--- src/rtl/muldiv_pkg.sv ---
// Shared op encodings and FSM state type for the multi-cycle multiply/divide unit.
package muldiv_pkg;

  localparam logic [1:0] OP_MUL   = 2'b00;
  localparam logic [1:0] OP_MULHU = 2'b01;
  localparam logic [1:0] OP_DIVU  = 2'b10;
  localparam logic [1:0] OP_REMU  = 2'b11;

  typedef enum logic [1:0] {
    IDLE = 2'b00,
    CALC = 2'b01,
    DONE = 2'b10
  } state_t;

  function automatic logic is_div(input logic [1:0] op);
    return (op == OP_DIVU) || (op == OP_REMU);
  endfunction

endpackage

--- src/rtl/adder_sub.sv ---
// Combinational add/subtract (operation_i = 1 subtracts); latency 0, no flow control.
module adder_sub #(
  parameter int WORDSIZE = 8
) (
  input  logic [WORDSIZE-1:0] a_i,
  input  logic [WORDSIZE-1:0] b_i,
  input  logic                operation_i,
  output logic [WORDSIZE-1:0] result_o,
  output logic                overflow_o
);

  logic [WORDSIZE-1:0] b_eff;

  assign b_eff      = operation_i ? ~b_i : b_i;
  assign result_o   = a_i + b_eff + {{(WORDSIZE-1){1'b0}}, operation_i};
  assign overflow_o = (a_i[WORDSIZE-1] == b_eff[WORDSIZE-1]) &&
                      (result_o[WORDSIZE-1] != a_i[WORDSIZE-1]);

endmodule

--- src/rtl/muldiv_sequencer.sv ---
// Unsigned MUL/MULHU/DIVU/REMU, one shared adder step per cycle; result after WORDSIZE+1 cycles, held until out_ready.
// MULDIV_EARLY_OUT_EN: zero divisor or zero multiplicand skips straight to DONE (latency 1).
module muldiv_sequencer
  import muldiv_pkg::*;
#(
  parameter int WORDSIZE = 64
) (
  input  logic                clk,
  input  logic                rst_n,
  input  logic                in_valid,
  output logic                in_ready,
  input  logic [1:0]          op,
  input  logic [WORDSIZE-1:0] operand_a,
  input  logic [WORDSIZE-1:0] operand_b,
  output logic                out_valid,
  input  logic                out_ready,
  output logic [WORDSIZE-1:0] result,
  output logic                busy
);

  localparam int CW = $clog2(WORDSIZE) + 1;
  localparam int AW = WORDSIZE + 2;

  state_t              state_q, state_d;
  logic [1:0]          op_q, op_d;
  logic [WORDSIZE-1:0] hi_q, hi_d, lo_q, lo_d, opb_q, opb_d;
  logic [CW-1:0]       cnt_q, cnt_d;

  logic [AW-1:0]       add_a, add_b, add_res;
  logic                add_sub;
  logic                adder_ovf_unused;
  logic [WORDSIZE:0]   div_s;
  logic                accept;
`ifdef MULDIV_EARLY_OUT_EN
  logic                early;
`endif

  // hi/lo double as remainder/quotient during a divide
  assign div_s   = {hi_q, lo_q[WORDSIZE-1]};
  assign add_sub = is_div(op_q);

  always_comb begin
    add_a = '0;
    add_b = '0;
    if (add_sub) begin
      add_a = {1'b0, div_s};
      add_b = {2'b00, opb_q};
    end else begin
      add_a = {2'b00, hi_q};
      add_b = lo_q[0] ? {2'b00, opb_q} : '0;
    end
  end

  adder_sub #(.WORDSIZE(AW)) u_adder_sub (
    .a_i         (add_a),
    .b_i         (add_b),
    .operation_i (add_sub),
    .result_o    (add_res),
    .overflow_o  (adder_ovf_unused)
  );

  assign in_ready  = (state_q == IDLE);
  assign busy      = (state_q != IDLE);
  assign out_valid = (state_q == DONE);
  assign accept    = in_valid && in_ready;
  assign result    = op_q[0] ? hi_q : lo_q;  // MULHU/REMU take hi, MUL/DIVU take lo

`ifdef MULDIV_EARLY_OUT_EN
  assign early = (operand_b == '0) ||
                 (((op == OP_MUL) || (op == OP_MULHU)) && (operand_a == '0));
`endif

  always_comb begin
    state_d = state_q;
    op_d    = op_q;
    hi_d    = hi_q;
    lo_d    = lo_q;
    opb_d   = opb_q;
    cnt_d   = cnt_q;
    case (state_q)
      IDLE: begin
        if (accept) begin
          op_d    = op;
          opb_d   = operand_b;
          cnt_d   = '0;
          hi_d    = '0;
          lo_d    = operand_a;
          state_d = CALC;
`ifdef MULDIV_EARLY_OUT_EN
          if (early) begin
            state_d = DONE;
            if (is_div(op)) begin
              lo_d = '1;
              hi_d = operand_a;
            end else begin
              lo_d = '0;
            end
          end
`endif
        end
      end
      CALC: begin
        if (add_sub) begin
          if (!add_res[AW-1]) begin
            hi_d = add_res[WORDSIZE-1:0];
            lo_d = {lo_q[WORDSIZE-2:0], 1'b1};
          end else begin
            hi_d = div_s[WORDSIZE-1:0];
            lo_d = {lo_q[WORDSIZE-2:0], 1'b0};
          end
        end else begin
          hi_d = add_res[WORDSIZE:1];
          lo_d = {add_res[0], lo_q[WORDSIZE-1:1]};
        end
        if (cnt_q == CW'(WORDSIZE - 1)) begin
          state_d = DONE;
        end else begin
          cnt_d = cnt_q + 1'b1;
        end
      end
      DONE: begin
        if (out_ready) begin
          state_d = IDLE;
        end
      end
      default: state_d = IDLE;
    endcase
  end

  always_ff @(posedge clk or negedge rst_n) begin
    if (!rst_n) begin
      state_q <= IDLE;
      op_q    <= OP_MUL;
      hi_q    <= '0;
      lo_q    <= '0;
      opb_q   <= '0;
      cnt_q   <= '0;
    end else begin
      state_q <= state_d;
      op_q    <= op_d;
      hi_q    <= hi_d;
      lo_q    <= lo_d;
      opb_q   <= opb_d;
      cnt_q   <= cnt_d;
    end
  end

endmodule
--- config.mk ---
export PLATFORM = asap7
export DESIGN_NAME = muldiv_sequencer
export DESIGN_NICKNAME = d
export VERILOG_FILES = /design/src/rtl/muldiv_pkg.sv /design/src/rtl/adder_sub.sv /design/src/rtl/muldiv_sequencer.sv
export SDC_FILE = /design/constraint.sdc
export NUM_CORES = 1
export LEC_CHECK = 0
export ABC_AREA = 1
export BUFFER_PORTS_ARGS = -buffer_cell BUFx2_ASAP7_75t_R
export CORE_MARGIN = 1
export CORE_UTILIZATION = 62
export CORNER = BC
export DETAILED_ROUTE_END_ITERATION = 16
export PLACE_DENSITY = 0.89
export RECOVER_POWER = 50
export SLEW_MARGIN = 20
export SYNTH_ARGS = -nofsm -noshare
export SYNTH_HDL_FRONTEND = slang
export SYNTH_SLANG_ARGS = --single-unit
--- constraint.sdc ---
# times in ps, capacitances in fF
create_clock -name clk -period 520 [get_ports clk]
set_clock_uncertainty 10 [all_clocks]
set_input_delay 104 -clock clk [delete_from_list [all_inputs] [get_ports clk]]
set_output_delay 104 -clock clk [all_outputs]
set_load 5 [all_outputs]
Word level (Yosys, flattened, before mapping)
Cells that the tools add are included.

operators by class
  $add $sub $neg = 3
  equal/unequal tests = 9
  muxes and demuxes = 20
  bitwise operators = 1
  reductions and logical operators = 9

operators by type and width
  cell                   number
  $mux W64               8
  $pmux W64 S2           2
  $add A65 B66 Y66       1
  $add A66 B1 Y66        1
  $mux W66               1
  $not A64 Y66           1
  $mux W65               1
  $mux W7                2
  $pmux W7 S2            1
  $add A7 B1 Y7 const B  1
  $eq A7 B6 Y1 const B   1
  $eq A2 B2 Y1 const B   3
  $mux W2                3
  $pmux W2 S3            1
  $reduce_and A3 Y1      2
  $ne A2 B1 Y1 const B   2
  $ne A2 B2 Y1 const B   2
  $reduce_and A2 Y1      2
  $reduce_bool A2 Y1     2
  $eq A2 B1 Y1 const B   1
  $logic_not A2 Y1       1
  $logic_and A1 B1 Y1    1
  $logic_or A1 B1 Y1     1
  $mux W1                1

storage, ports and cells
  register bits after elaboration = 203
  word-level logic and storage cells = 48

Logic depth before layout (Yosys ltp)
Gate-level depths: netlist of the first run.

  depth after elaboration = 10
  depth in mapped cells = 23
  depth with buffers taken out = 21

By module
A second synthesis of the first run with hierarchy kept.

unflattened totals
  cell total of the unflattened synthesis = 2824
  area, all modules = 327.000 um^2

by module, submodules not included
  module            times used  cells an instance  area an instance (um^2)
  muldiv_sequencer  1           1624               203.974
  adder_sub         1           1200               123.026

Worst setup path before layout of the first run
OpenSTA, ideal clock, no wires.

  path type = register to register
  start = register op_q[1]
  end = register hi_q[27]
  library setup time = 15.4 ps
  arrival time = 425.2 ps
  required time = 494.6 ps
  setup slack = 69.3 ps
  cell stages (with the launch flop) = 20
  path buffers = 5
  path through = DFFASRHQNx1 -> INVx3 -> BUFx3 -> BUFx3 -> BUFx2 -> BUFx2 -> BUFx2 -> FAx1 -> INVx1 -> FAx1 -> AOI21x1 -> OAI21x1 -> INVx1 -> NAND3x1 -> AOI21x1 -> NOR2x1 -> XOR2x2 -> AND2x2 -> AOI21x1 -> OAI21x1

on the way
  word-level cells in the longest chain between the ends = 10
  elaborated cells on any way between the ends = 12
  those cells by class = 2 x add/sub; 2 x eq/ne; 6 x mux; 1 x bitwise; 1 x reduce/logical

RTL lines
  what                      line                     RTL
  start: declaration        muldiv_sequencer.sv:25   logic [1:0] op_q, op_d;
  start signal: assignment  muldiv_sequencer.sv:140  op_q <= op_d;
  $eq A2 B2 Y1              muldiv_pkg.sv:16         return (op == OP_DIVU) || (op == OP_REMU);
  $logic_or A1 B1 Y1 (*)    muldiv_pkg.sv:16
  $mux W64                  muldiv_sequencer.sv:45   if (add_sub) begin
  $not A64 Y66              adder_sub.sv:14          assign b_eff = operation_i ? ~b_i : b_i;
  $mux W66                  adder_sub.sv:14
  $add A65 B66 Y66          adder_sub.sv:15          assign result_o = a_i + b_eff + {{(WORDSIZE-1){1'b0}}, operation_i};
  $add A66 B1 Y66           adder_sub.sv:15
  $mux W64                  muldiv_sequencer.sv:104  if (!add_res[AW-1]) begin
  $mux W64 (*)              muldiv_sequencer.sv:103  if (add_sub) begin
  $pmux W64 S2 (*)          muldiv_sequencer.sv:80   case (state_q)
  end signal: assignment    muldiv_sequencer.sv:141  hi_q <= hi_d;
  end: declaration          muldiv_sequencer.sv:26   logic [WORDSIZE-1:0] hi_q, hi_d, lo_q, lo_d, opb_q, opb_d;

Mark *: on every way between the ends. The rest lies on a longest branch, timed or not.
A chain may end at the register's enable or synchronous reset.

Worst setup path after layout of the first run
  start = register op_q[1]
  end = register hi_q[2]

Same word-level chain as after synthesis.

==> flow_metrics.tcl, run 1 <==
set metrics [dict create \
    status "finished with violations" \
    violations "capacitance limit, slew limit, setup timing" \
    r2r_start "op_q[1]" \
    nets 3389 \
    slew_headroom_pct -23.7 \
    clkTransAtPathRegs_ps 20 \
    start_kind "register" \
    grt_pass1_wl_um 12600 \
    min_path_type "register to register" \
    clockPowerShare_pct 45.4 \
    arrival_ps 569 \
    yosysMostFrequentCell "NAND2x1" \
    yosys.area_share.simple_pct 28.4 \
    synthFlopType "DFFASRHQNx1" \
    place_congestion 0.680 \
    drv_cap 2 \
    dp.final_hpwl_um 6590 \
    synth_area_um2 332 \
    routed.top_layer "M7" \
    firstDrtPassIters 6 \
    pin_count 201 \
    drc 0 \
    cp-end-kind "register" \
    area_growth_pct 8.15 \
    ys_seq_area_share_pct 23.2 \
    yosysTopAreaCell "DFFASRHQNx1" \
    postCtsHoldBufs 0 \
    synthCells 2940 \
    wl_per_cell_um 2.42 \
    fin_total_pwr_w 0.000983 \
    wirelength_um 8280 \
    syn_area_per_cell_um2 0.113 \
    grt_pass1_vias 23607 \
    ant_nets 0 \
    synth-compound-area-share_pct 35.2 \
    leakagePower_nw 271 \
    drive_gt1_share_pct 23.2 \
    synthTopCellsByCount "NAND2x1, INVx1, NOR2x1" \
    critPathBufInv 5 \
    core_um2 530 \
    min_period_ps 531 \
    cpMostUsedCell "NAND2x1" \
    clock_path_buffers 3 \
    synth-async-reset-ratio_pct 100 \
    yosysWarnings 1 \
    holdCritStartpoint "cnt_q[6]" \
    yosys.area_share.adder_pct 0.242 \
    ys_types 40 \
    period_share_pct 102 \
    reg2reg_slack_ps -11 \
    p_int_w 0.000729 \
    netlist_top_cells_area "DFFASRHQNx1, NAND2x1, OAI21x1" \
    clock_latency_ps 65 \
    vias 26859 \
    cts.htree.levels 1 \
    dr_wl_m4_um 1400 \
    netSwitchingPower_w 0.000253 \
    dieArea_um2 632 \
    cts_tree "built" \
    startpoint "op_q[1]" \
    gr-total-overflow 0 \
    worst_slew_pin_slew_ps 396 \
    critPathTopFamily "simple AND/OR/NAND/NOR gates" \
    cts_sinks 203 \
    max_stage_delay_ps 66 \
    synth_top_area_share_pct 23.2 \
    grt_use_total_pct 15.2 \
    wl_m2_um 2830 \
    via_per_inst 7.84 \
    finalMaxSlewViolations 212 \
    root_buffer "BUFx8" \
    crit_slowest_cell "DFFASRHQNx1" \
    dr.first_iter.drc_count 596 \
    worst_slack_ps -10.8 \
    path_max_fanout 66 \
    synthXorXnorAreaFrac_pct 3.92 \
    cts_made_buffers 13 \
    finalSetupTns_ps -43.8 \
    die_h_um 25.1 \
    io_buffer_count 200 \
    pwr-share-comb_pct 5.1 \
    ys_ff_latch 203 \
    required_ps 558 \
    critPathKind "register to register" \
    irDropWorstVdd_v 0.00205 \
    p_sw_share_pct 25.8 \
    path_cells "BUFx3 > INVx4 > BUFx24 > NAND2x1 > NAND2x1 > INVx1 > XOR2x2 > NAND2x1 > NOR2x1 > NAND2x2 > NOR2x1 > NAND2x1 > OAI21x1 > OAI21x1 > NAND2x2 > BUFx10 > AO21x1 > AO21x1 > OAI21x1" \
    synth_comb_area_leader "compound AO/OA/AOI/OAI gates" \
    m3WireLength_um 3860 \
    setup_viol 11 \
    rows 85 \
    powerDensity_nw_per_um2 2740 \
    grt_start_max_net_pins 137 \
    diodes 0 \
    pwr-share-seq_pct 49.5 \
    dieWidth_um 25.1 \
    clock.fmax_ghz 1.88 \
    initial_core_util_pct 62.6 \
    hold_viol_final 0 \
]
==> layer usage <==
metal | global-route usage, % | up-vias
M1 | - | 9916
M2 | 38.4 | 14323
M3 | 29.1 | 2424
M4 | 4.68 | 188
M5 | 2.08 | 6
M6 | 0 | 2
M7 | 0.0614 | -
==> state kept, by name (all words and copies together) (netlist names) <==
signal / count
lo_q: 64
op_q: 2
cnt_q: 7
state_q: 2
hi_q: 64
opb_q: 64
==> stage by stage <==
step | hold WS (ps) | area (µm²) | cells | setup WS [ps] | utilization (%)
after floorplan | 27.7 | 341 | 3142 | 69.3 | -
after global placement | 29.3 | 352 | 3398 | 35.4 | 66.4
after detailed placement | 30.5 | 352 | 3398 | 26.0 | 66.4
after CTS | 28.8 | 357 | 3418 | 22.6 | 67.3
after global routing | 31.3 | 359 | 3428 | -13.2 | 67.7
final | 30.7 | 359 | 3428 | -10.8 | 67.7
==> power groups by stage <==
stage          sequential (W)  combinational (W)  clock [W]
6_report             0.000487          0.0000502   0.000446
5_1_grt              0.000486          0.0000537   0.000464
4_1_cts              0.000485          0.0000500   0.000445
3_5_place_dp         0.000497          0.0000499          0
3_3_place_gp         0.000497          0.0000496          0
2_1_floorplan        0.000496          0.0000140          0
==> worst reg2reg max path, stage delays in order (launching register included) <==
cell         delay, ps
DFFASRHQNx1         66
BUFx3               23
INVx4               19
BUFx24              33
NAND2x1             68
NAND2x1             13
INVx1               16
XOR2x2              27
NAND2x1             19
NOR2x1              25
NAND2x2             20
NOR2x1              12
NAND2x1             14
OAI21x1             15
OAI21x1             27
NAND2x2             19
BUFx10              31
AO21x1              32
AO21x1              18
OAI21x1              7
==> area by class of cell <==
type                       instances  area [µm²]
multi-input combinational       2191         226
tie                              203        8.88
clock inverter                     4       0.627
inverter                         401        17.7
timing repair buffer             240        20.1
fill                            2602         171
sequential                       203        77.0
tap                              170        4.96
clock buffer                      16        4.11
==> path summary, 6_finish.rpt <==
kind / endpoint / cells after the start
hold reg to reg: cnt_q[6] / 1
setup / recovery: hi_q[2] / 19
max in group asynchronous: hi_q[52] / 2
min in group asynchronous: opb_q[6] / 1
setup reg to reg: hi_q[2] / 19
hold / removal: cnt_q[6] / 1
==> timing repair <==
action                     CTS  global route
resized for setup            0            18
setup buffers                0             7
setup endpoints to repair    0            65
==> placed cells by master (no fill, tap or decap), types with 15 or more instances in the layout <==
cell type    Yosys  final
NAND2x2         11     19
AND2x2         132    131
INVx1          397    396
OA21x2         162    162
AO21x1         287    286
AND3x1          15     15
OA22x2          62     62
BUFx2          102    206
OR2x2           18     18
DFFASRHQNx1    203    203
OAI22x1         17     17
OAI21x1        316    316
TIEHIx1          1    203
AOI21x1        213    213
BUFx3           22     20
NAND2x1        429    421
NAND3x1         22     21
NOR2x1         380    379
XOR2x2          65     65
==> cells by family (layout without fill, tap and decap cells) <==
logic type / Yosys count / count (layout)
simple gates: 1033 / 1034
xor+xnor: 81 / 81
other cells: 1 / 203
buf+inv: 546 / 661
compound gates: 1071 / 1071
flops: 203 / 203
fa+ha+maj: 5 / 5
Power figures use the tool's default switching activity.
==> run 2: changes to the inputs <==
--- a/config.mk
+++ b/config.mk
@@ -11,7 +11,7 @@
 export CORE_UTILIZATION = 62
 export CORNER = BC
 export DETAILED_ROUTE_END_ITERATION = 16
-export PLACE_DENSITY = 0.89
+export PLACE_DENSITY_LB_ADDON = 0.3
 export RECOVER_POWER = 50
 export SLEW_MARGIN = 20
 export SYNTH_ARGS = -nofsm -noshare
==> flow_metrics.tcl, run 2 (synthesized netlist as in run 1, its figures left out) <==
set metrics [dict create \
    core_um2 530 \
    reg2reg_slack_ps 16 \
    slew_headroom_pct 12.3 \
    hold_viol_final 0 \
    final_cell_area_um2 358 \
    postCtsHoldBufs 0 \
    wl_per_cell_um 2.40 \
    timing.rr.end "hi_q[2]" \
    via_per_inst 7.78 \
    clock_path_buffers 3 \
    worst_slew_pin_slew_ps 281 \
    dr.first_iter.drc_count 554 \
    drv_cap 0 \
    dieArea_um2 632 \
    die_h_um 25.1 \
    holdPathStages 1 \
    ant_nets 0 \
    io_buffer_count 200 \
    critPathKind "register to register" \
    place_congestion 0.666 \
    drc 0 \
    finalSetupTns_ps 0 \
    status "complete, no violations" \
    initial_core_util_pct 62.6 \
    r2r_start "op_q[1]" \
    place_area_um2 353 \
    path_max_fanout 82 \
    cts_sinks 203 \
    finalMaxSlewViolations 0 \
    cts_made_buffers 13 \
    area_growth_pct 7.74 \
    nets 3383 \
    firstDrtPassIters 5 \
    arrival_ps 542 \
    grt_pass1_wl_um 12600 \
    min_path_type "register to register" \
    layout_commonest_cell "NAND2x1" \
    drive_gt1_share_pct 22.8 \
    cp-end-kind "register" \
    dieWidth_um 25.1 \
    irDropWorstVdd_v 0.00213 \
    clkTransAtPathRegs_ps 15 \
    rows 85 \
    r2r_cells 17 \
    reg_top3 "hi_q: 64 flops, lo_q: 64 flops, opb_q: 64 flops" \
    setup_viol 0 \
    dp.final_hpwl_um 6690 \
    rsz0062_at_grt "no" \
    grt_use_total_pct 15.4 \
    m3WireLength_um 3700 \
    wl_m2_um 3070 \
    post_cts_resized 0 \
    gr-total-overflow 0 \
    powerDensity_nw_per_um2 2760 \
    min_period_ps 504 \
    clock.fmax_ghz 1.99 \
    pin_count 201 \
    period_share_pct 96.9 \
    required_ps 558 \
    whs_endpoint "cnt_q[6]" \
    start_kind "register" \
    dr_wl_m4_um 1290 \
    leakagePower_nw 269 \
    wirelength_um 8230 \
    clock_latency_ps 64 \
    post_cts.repair.setup_buffers 0 \
    grt_pass1_vias 23626 \
    holdCritStartpoint "cnt_q[6]" \
    worst_slack_ps 16.2 \
    place_ws_ps 36.2 \
    vias 26621 \
    cts_tree "built" \
    root_buffer "BUFx8" \
    diodes 0 \
    grt_start_max_net_pins 102 \
    cts.htree.levels 1 \
    layout_common_cells "NAND2x1, INVx1, NOR2x1, OAI21x1, AO21x1" \
]
==> run 2: routing by layer <==
| metal | vias to the layer above | GRT usage (%) | share of wire [%] |
|---|---|---|---|
| M7 | - | 0 | 0 |
| M6 | 0 | 0 | 0.036 |
| M5 | 4 | 2.14 | 2.0 |
| M4 | 156 | 4.52 | 16 |
| M3 | 2138 | 28.5 | 45 |
| M2 | 14417 | 40.2 | 37 |
| M1 | 9906 | - | - |
==> run 2: worst max-delay path by stage <==
stage / start / slack (ps) / endpoint
3_5_place_dp: op_q[1] / 36 / hi_q[11]
2_1_floorplan: op_q[1] / 69 / hi_q[27]
6_report: op_q[1] / 16 / hi_q[2]
3_3_place_gp: op_q[1] / 40 / hi_q[2]
5_1_grt: op_q[1] / 1 / hi_q[0]
4_1_cts: op_q[1] / 32 / hi_q[0]
==> run 2: layout make-up <==
class,instances,area (µm²)
tie cells,203,8.88
flip-flops and latches,203,77.0
inverters,401,17.7
fillers,2857,173
clock buffers,15,4.08
repair buffers,235,19.0
well taps,170,4.96
multi-input cells,2190,225
clock inverters,6,1.21
==> run 2: metrics by stage <==
| step | instances | hold WS (ps) | power (W) | util (%) |
|---|---|---|---|---|
| 3_3_place_gp | 3402 | 31.5 | 0.000547 | 66.5 |
| 4_1_cts | 3423 | 32.2 | 0.000989 | 67.5 |
| 6_report | 3423 | 33.0 | 0.000987 | 67.4 |
| 3_5_place_dp | 3402 | 32.1 | 0.000547 | 66.5 |
| 5_1_grt | 3423 | 35.7 | 0.00101 | 67.4 |
| 2_1_floorplan | 3142 | 27.7 | 0.000510 | - |
==> run 2: report_power, final <==
group | switching [W] | leakage (nW) | internal (W)
sequential | 0 | 25.9 | 0.000485
combinational | 0.0000328 | 239 | 0.0000178
clock | 0.000224 | 4.47 | 0.000227
total | 0.000256 | 269 | 0.000730
==> run 2: critical path, cell delays in order, from the launching register on <==
cell	delay (ps)
DFFASRHQNx1	64
BUFx6f	38
NAND2x1	35
OAI21x1	18
INVx1	22
XOR2x2	26
NAND2x1	18
NOR2x1	22
NAND2x1	17
AOI21x1	13
INVx1	11
AOI21x1	15
OAI21x1	23
NAND2x2	12
BUFx3	41
AO21x1	28
AO21x1	18
OAI21x1	6
==> run 3: changes to the inputs <==
--- a/config.mk
+++ b/config.mk
@@ -8,7 +8,7 @@
 export ABC_AREA = 1
 export BUFFER_PORTS_ARGS = -buffer_cell BUFx2_ASAP7_75t_R
 export CORE_MARGIN = 1
-export CORE_UTILIZATION = 62
+export CORE_UTILIZATION = 35
 export CORNER = BC
 export DETAILED_ROUTE_END_ITERATION = 16
 export PLACE_DENSITY_LB_ADDON = 0.3
==> flow_metrics.tcl, run 3 (synthesized netlist as in run 1, its figures left out) <==
set metrics [dict create \
    status "finished with violations" \
    violations "capacitance limit, slew limit" \
    min_path_type "register to register" \
    cts_made_buffers 14 \
    clkTransAtPathRegs_ps 14 \
    setup_viol 0 \
    place_area_um2 356 \
    grt_start_max_net_pins 102 \
    final_cell_area_um2 362 \
    finalMaxSlewViolations 43 \
    irDropWorstVdd_v 0.00256 \
    initial_core_util_pct 35.4 \
    hold_viol_final 0 \
    dp.final_hpwl_um 7060 \
    dieWidth_um 32.8 \
    worst_slew_pin_slew_ps 386 \
    powerDensity_nw_per_um2 2980 \
    grt_pass1_vias 22195 \
    post_cts_resized 0 \
    reg2reg_slack_ps 16 \
    vias 25927 \
    place_ws_ps 40.3 \
    reg_top3 "hi_q: 64 flops, lo_q: 64 flops, opb_q: 64 flops" \
    worst_slack_ps 16.3 \
    io_buffer_count 200 \
    core_um2 937 \
    dieArea_um2 1080 \
    clock.fmax_ghz 1.99 \
    rows 113 \
    die_h_um 32.8 \
    nets 3394 \
    min_period_ps 504 \
    finalSetupTns_ps 0 \
    drive_gt1_share_pct 23.1 \
    required_ps 560 \
    dr.first_iter.drc_count 517 \
    root_buffer "BUFx8" \
    slew_headroom_pct -20.5 \
    pin_count 201 \
    critPathKind "register to register" \
    postCtsHoldBufs 0 \
    clock_latency_ps 68 \
    wirelength_um 8870 \
    diodes 0 \
    layout_common_cells "NAND2x1, INVx1, NOR2x1, OAI21x1, AO21x1" \
    firstDrtPassIters 4 \
    start_kind "register" \
    n_fill_cell 4977 \
    hold_slack_ps 31.6 \
    place_congestion 0.638 \
    layout_commonest_cell "NAND2x1" \
    arrival_ps 544 \
    drv_cap 1 \
    cts_sinks 203 \
    area_growth_pct 9.10 \
    period_share_pct 96.9 \
    cts_tree "built" \
    grt_use_total_pct 9.69 \
    grt_pass1_wl_um 13100 \
    path_max_fanout 58 \
    rsz0062_at_grt "no" \
    ant_nets 0 \
    clock_path_buffers 3 \
    wl_per_cell_um 2.50 \
    leakagePower_nw 270 \
    gr-total-overflow 0 \
    via_per_inst 7.31 \
    cts.htree.levels 1 \
    drc 0 \
    cp-end-kind "register" \
]
[run 3: power breakdown]
group	leakage (nW)	switching, W	internal [W]
Combinational	238	0.0000330	0.0000178
Clock	5.75	0.000237	0.000304
Sequential	25.9	0	0.000485
Total	270	0.000270	0.000807
[run 3: worst paths after layout]
path                       cells after the start        to  startpoint
max                                           18  hi_q[11]     op_q[1]
min                                            1  cnt_q[6]    cnt_q[6]
max reg2reg                                   18  hi_q[11]     op_q[1]
min reg2reg                                    1  cnt_q[6]    cnt_q[6]
max in group asynchronous                      2  lo_q[21]       rst_n
min in group asynchronous                      1  opb_q[8]       rst_n
[run 3: per-stage QoR]
stage	std cells	power, W	utilization [%]
after global routing	3549	0.00111	38.6
after global placement	3521	0.000549	38.0
final	3549	0.00108	38.6
after detailed placement	3521	0.000549	38.0
after floorplan	3142	0.000510	-
after CTS	3545	0.00109	38.6
[run 3: metal layers]
| layer | part of all wire (%) | GRT usage [%] | up-vias | routed length (µm) |
|---|---|---|---|---|
| M1 | - | - | 9930 | - |
| M2 | 47 | 27.6 | 14467 | 4140 |
| M3 | 42 | 16.9 | 1400 | 3760 |
| M4 | 9.1 | 1.84 | 130 | 809 |
| M5 | 1.7 | 1.20 | 0 | 148 |
| M6 | 0 | 0 | 0 | 0 |
| M7 | 0 | 0 | - | 0 |
[run 3: repair_timing]
action,CTS,global route
endpoints found under the setup margin,0,55
setup buffers,0,4
endpoints found under the hold margin,0,0
[run 3: final cells by class]
type                    count  area [µm²]  area share, %
inverters                 401        17.7           4.88
flip-flops and latches    203        77.0           21.2
repair buffers            245        19.2           5.31
multi-input cells        2190         225           62.1
clock inverters             3       0.758          0.209
well taps                 283        8.25           2.28
clock buffers              21        5.55           1.53
tie cells                 203        8.88           2.45
[run 3: critical path, cell delays in order (launching register included)]
cell,delay [ps]
DFFASRHQNx1,40
BUFx3,19
INVx4,8
BUFx6f,21
NAND2x1,34
OAI21x1,24
XOR2x2,34
NOR2x2,13
NAND2x1,20
NOR2x1,19
NAND2x2,18
INVx2,10
NAND2x1,10
OAI21x1,14
OAI21x1,20
NAND2x2,12
NOR2x2,49
AOI211x1,29
OAI21x1,13
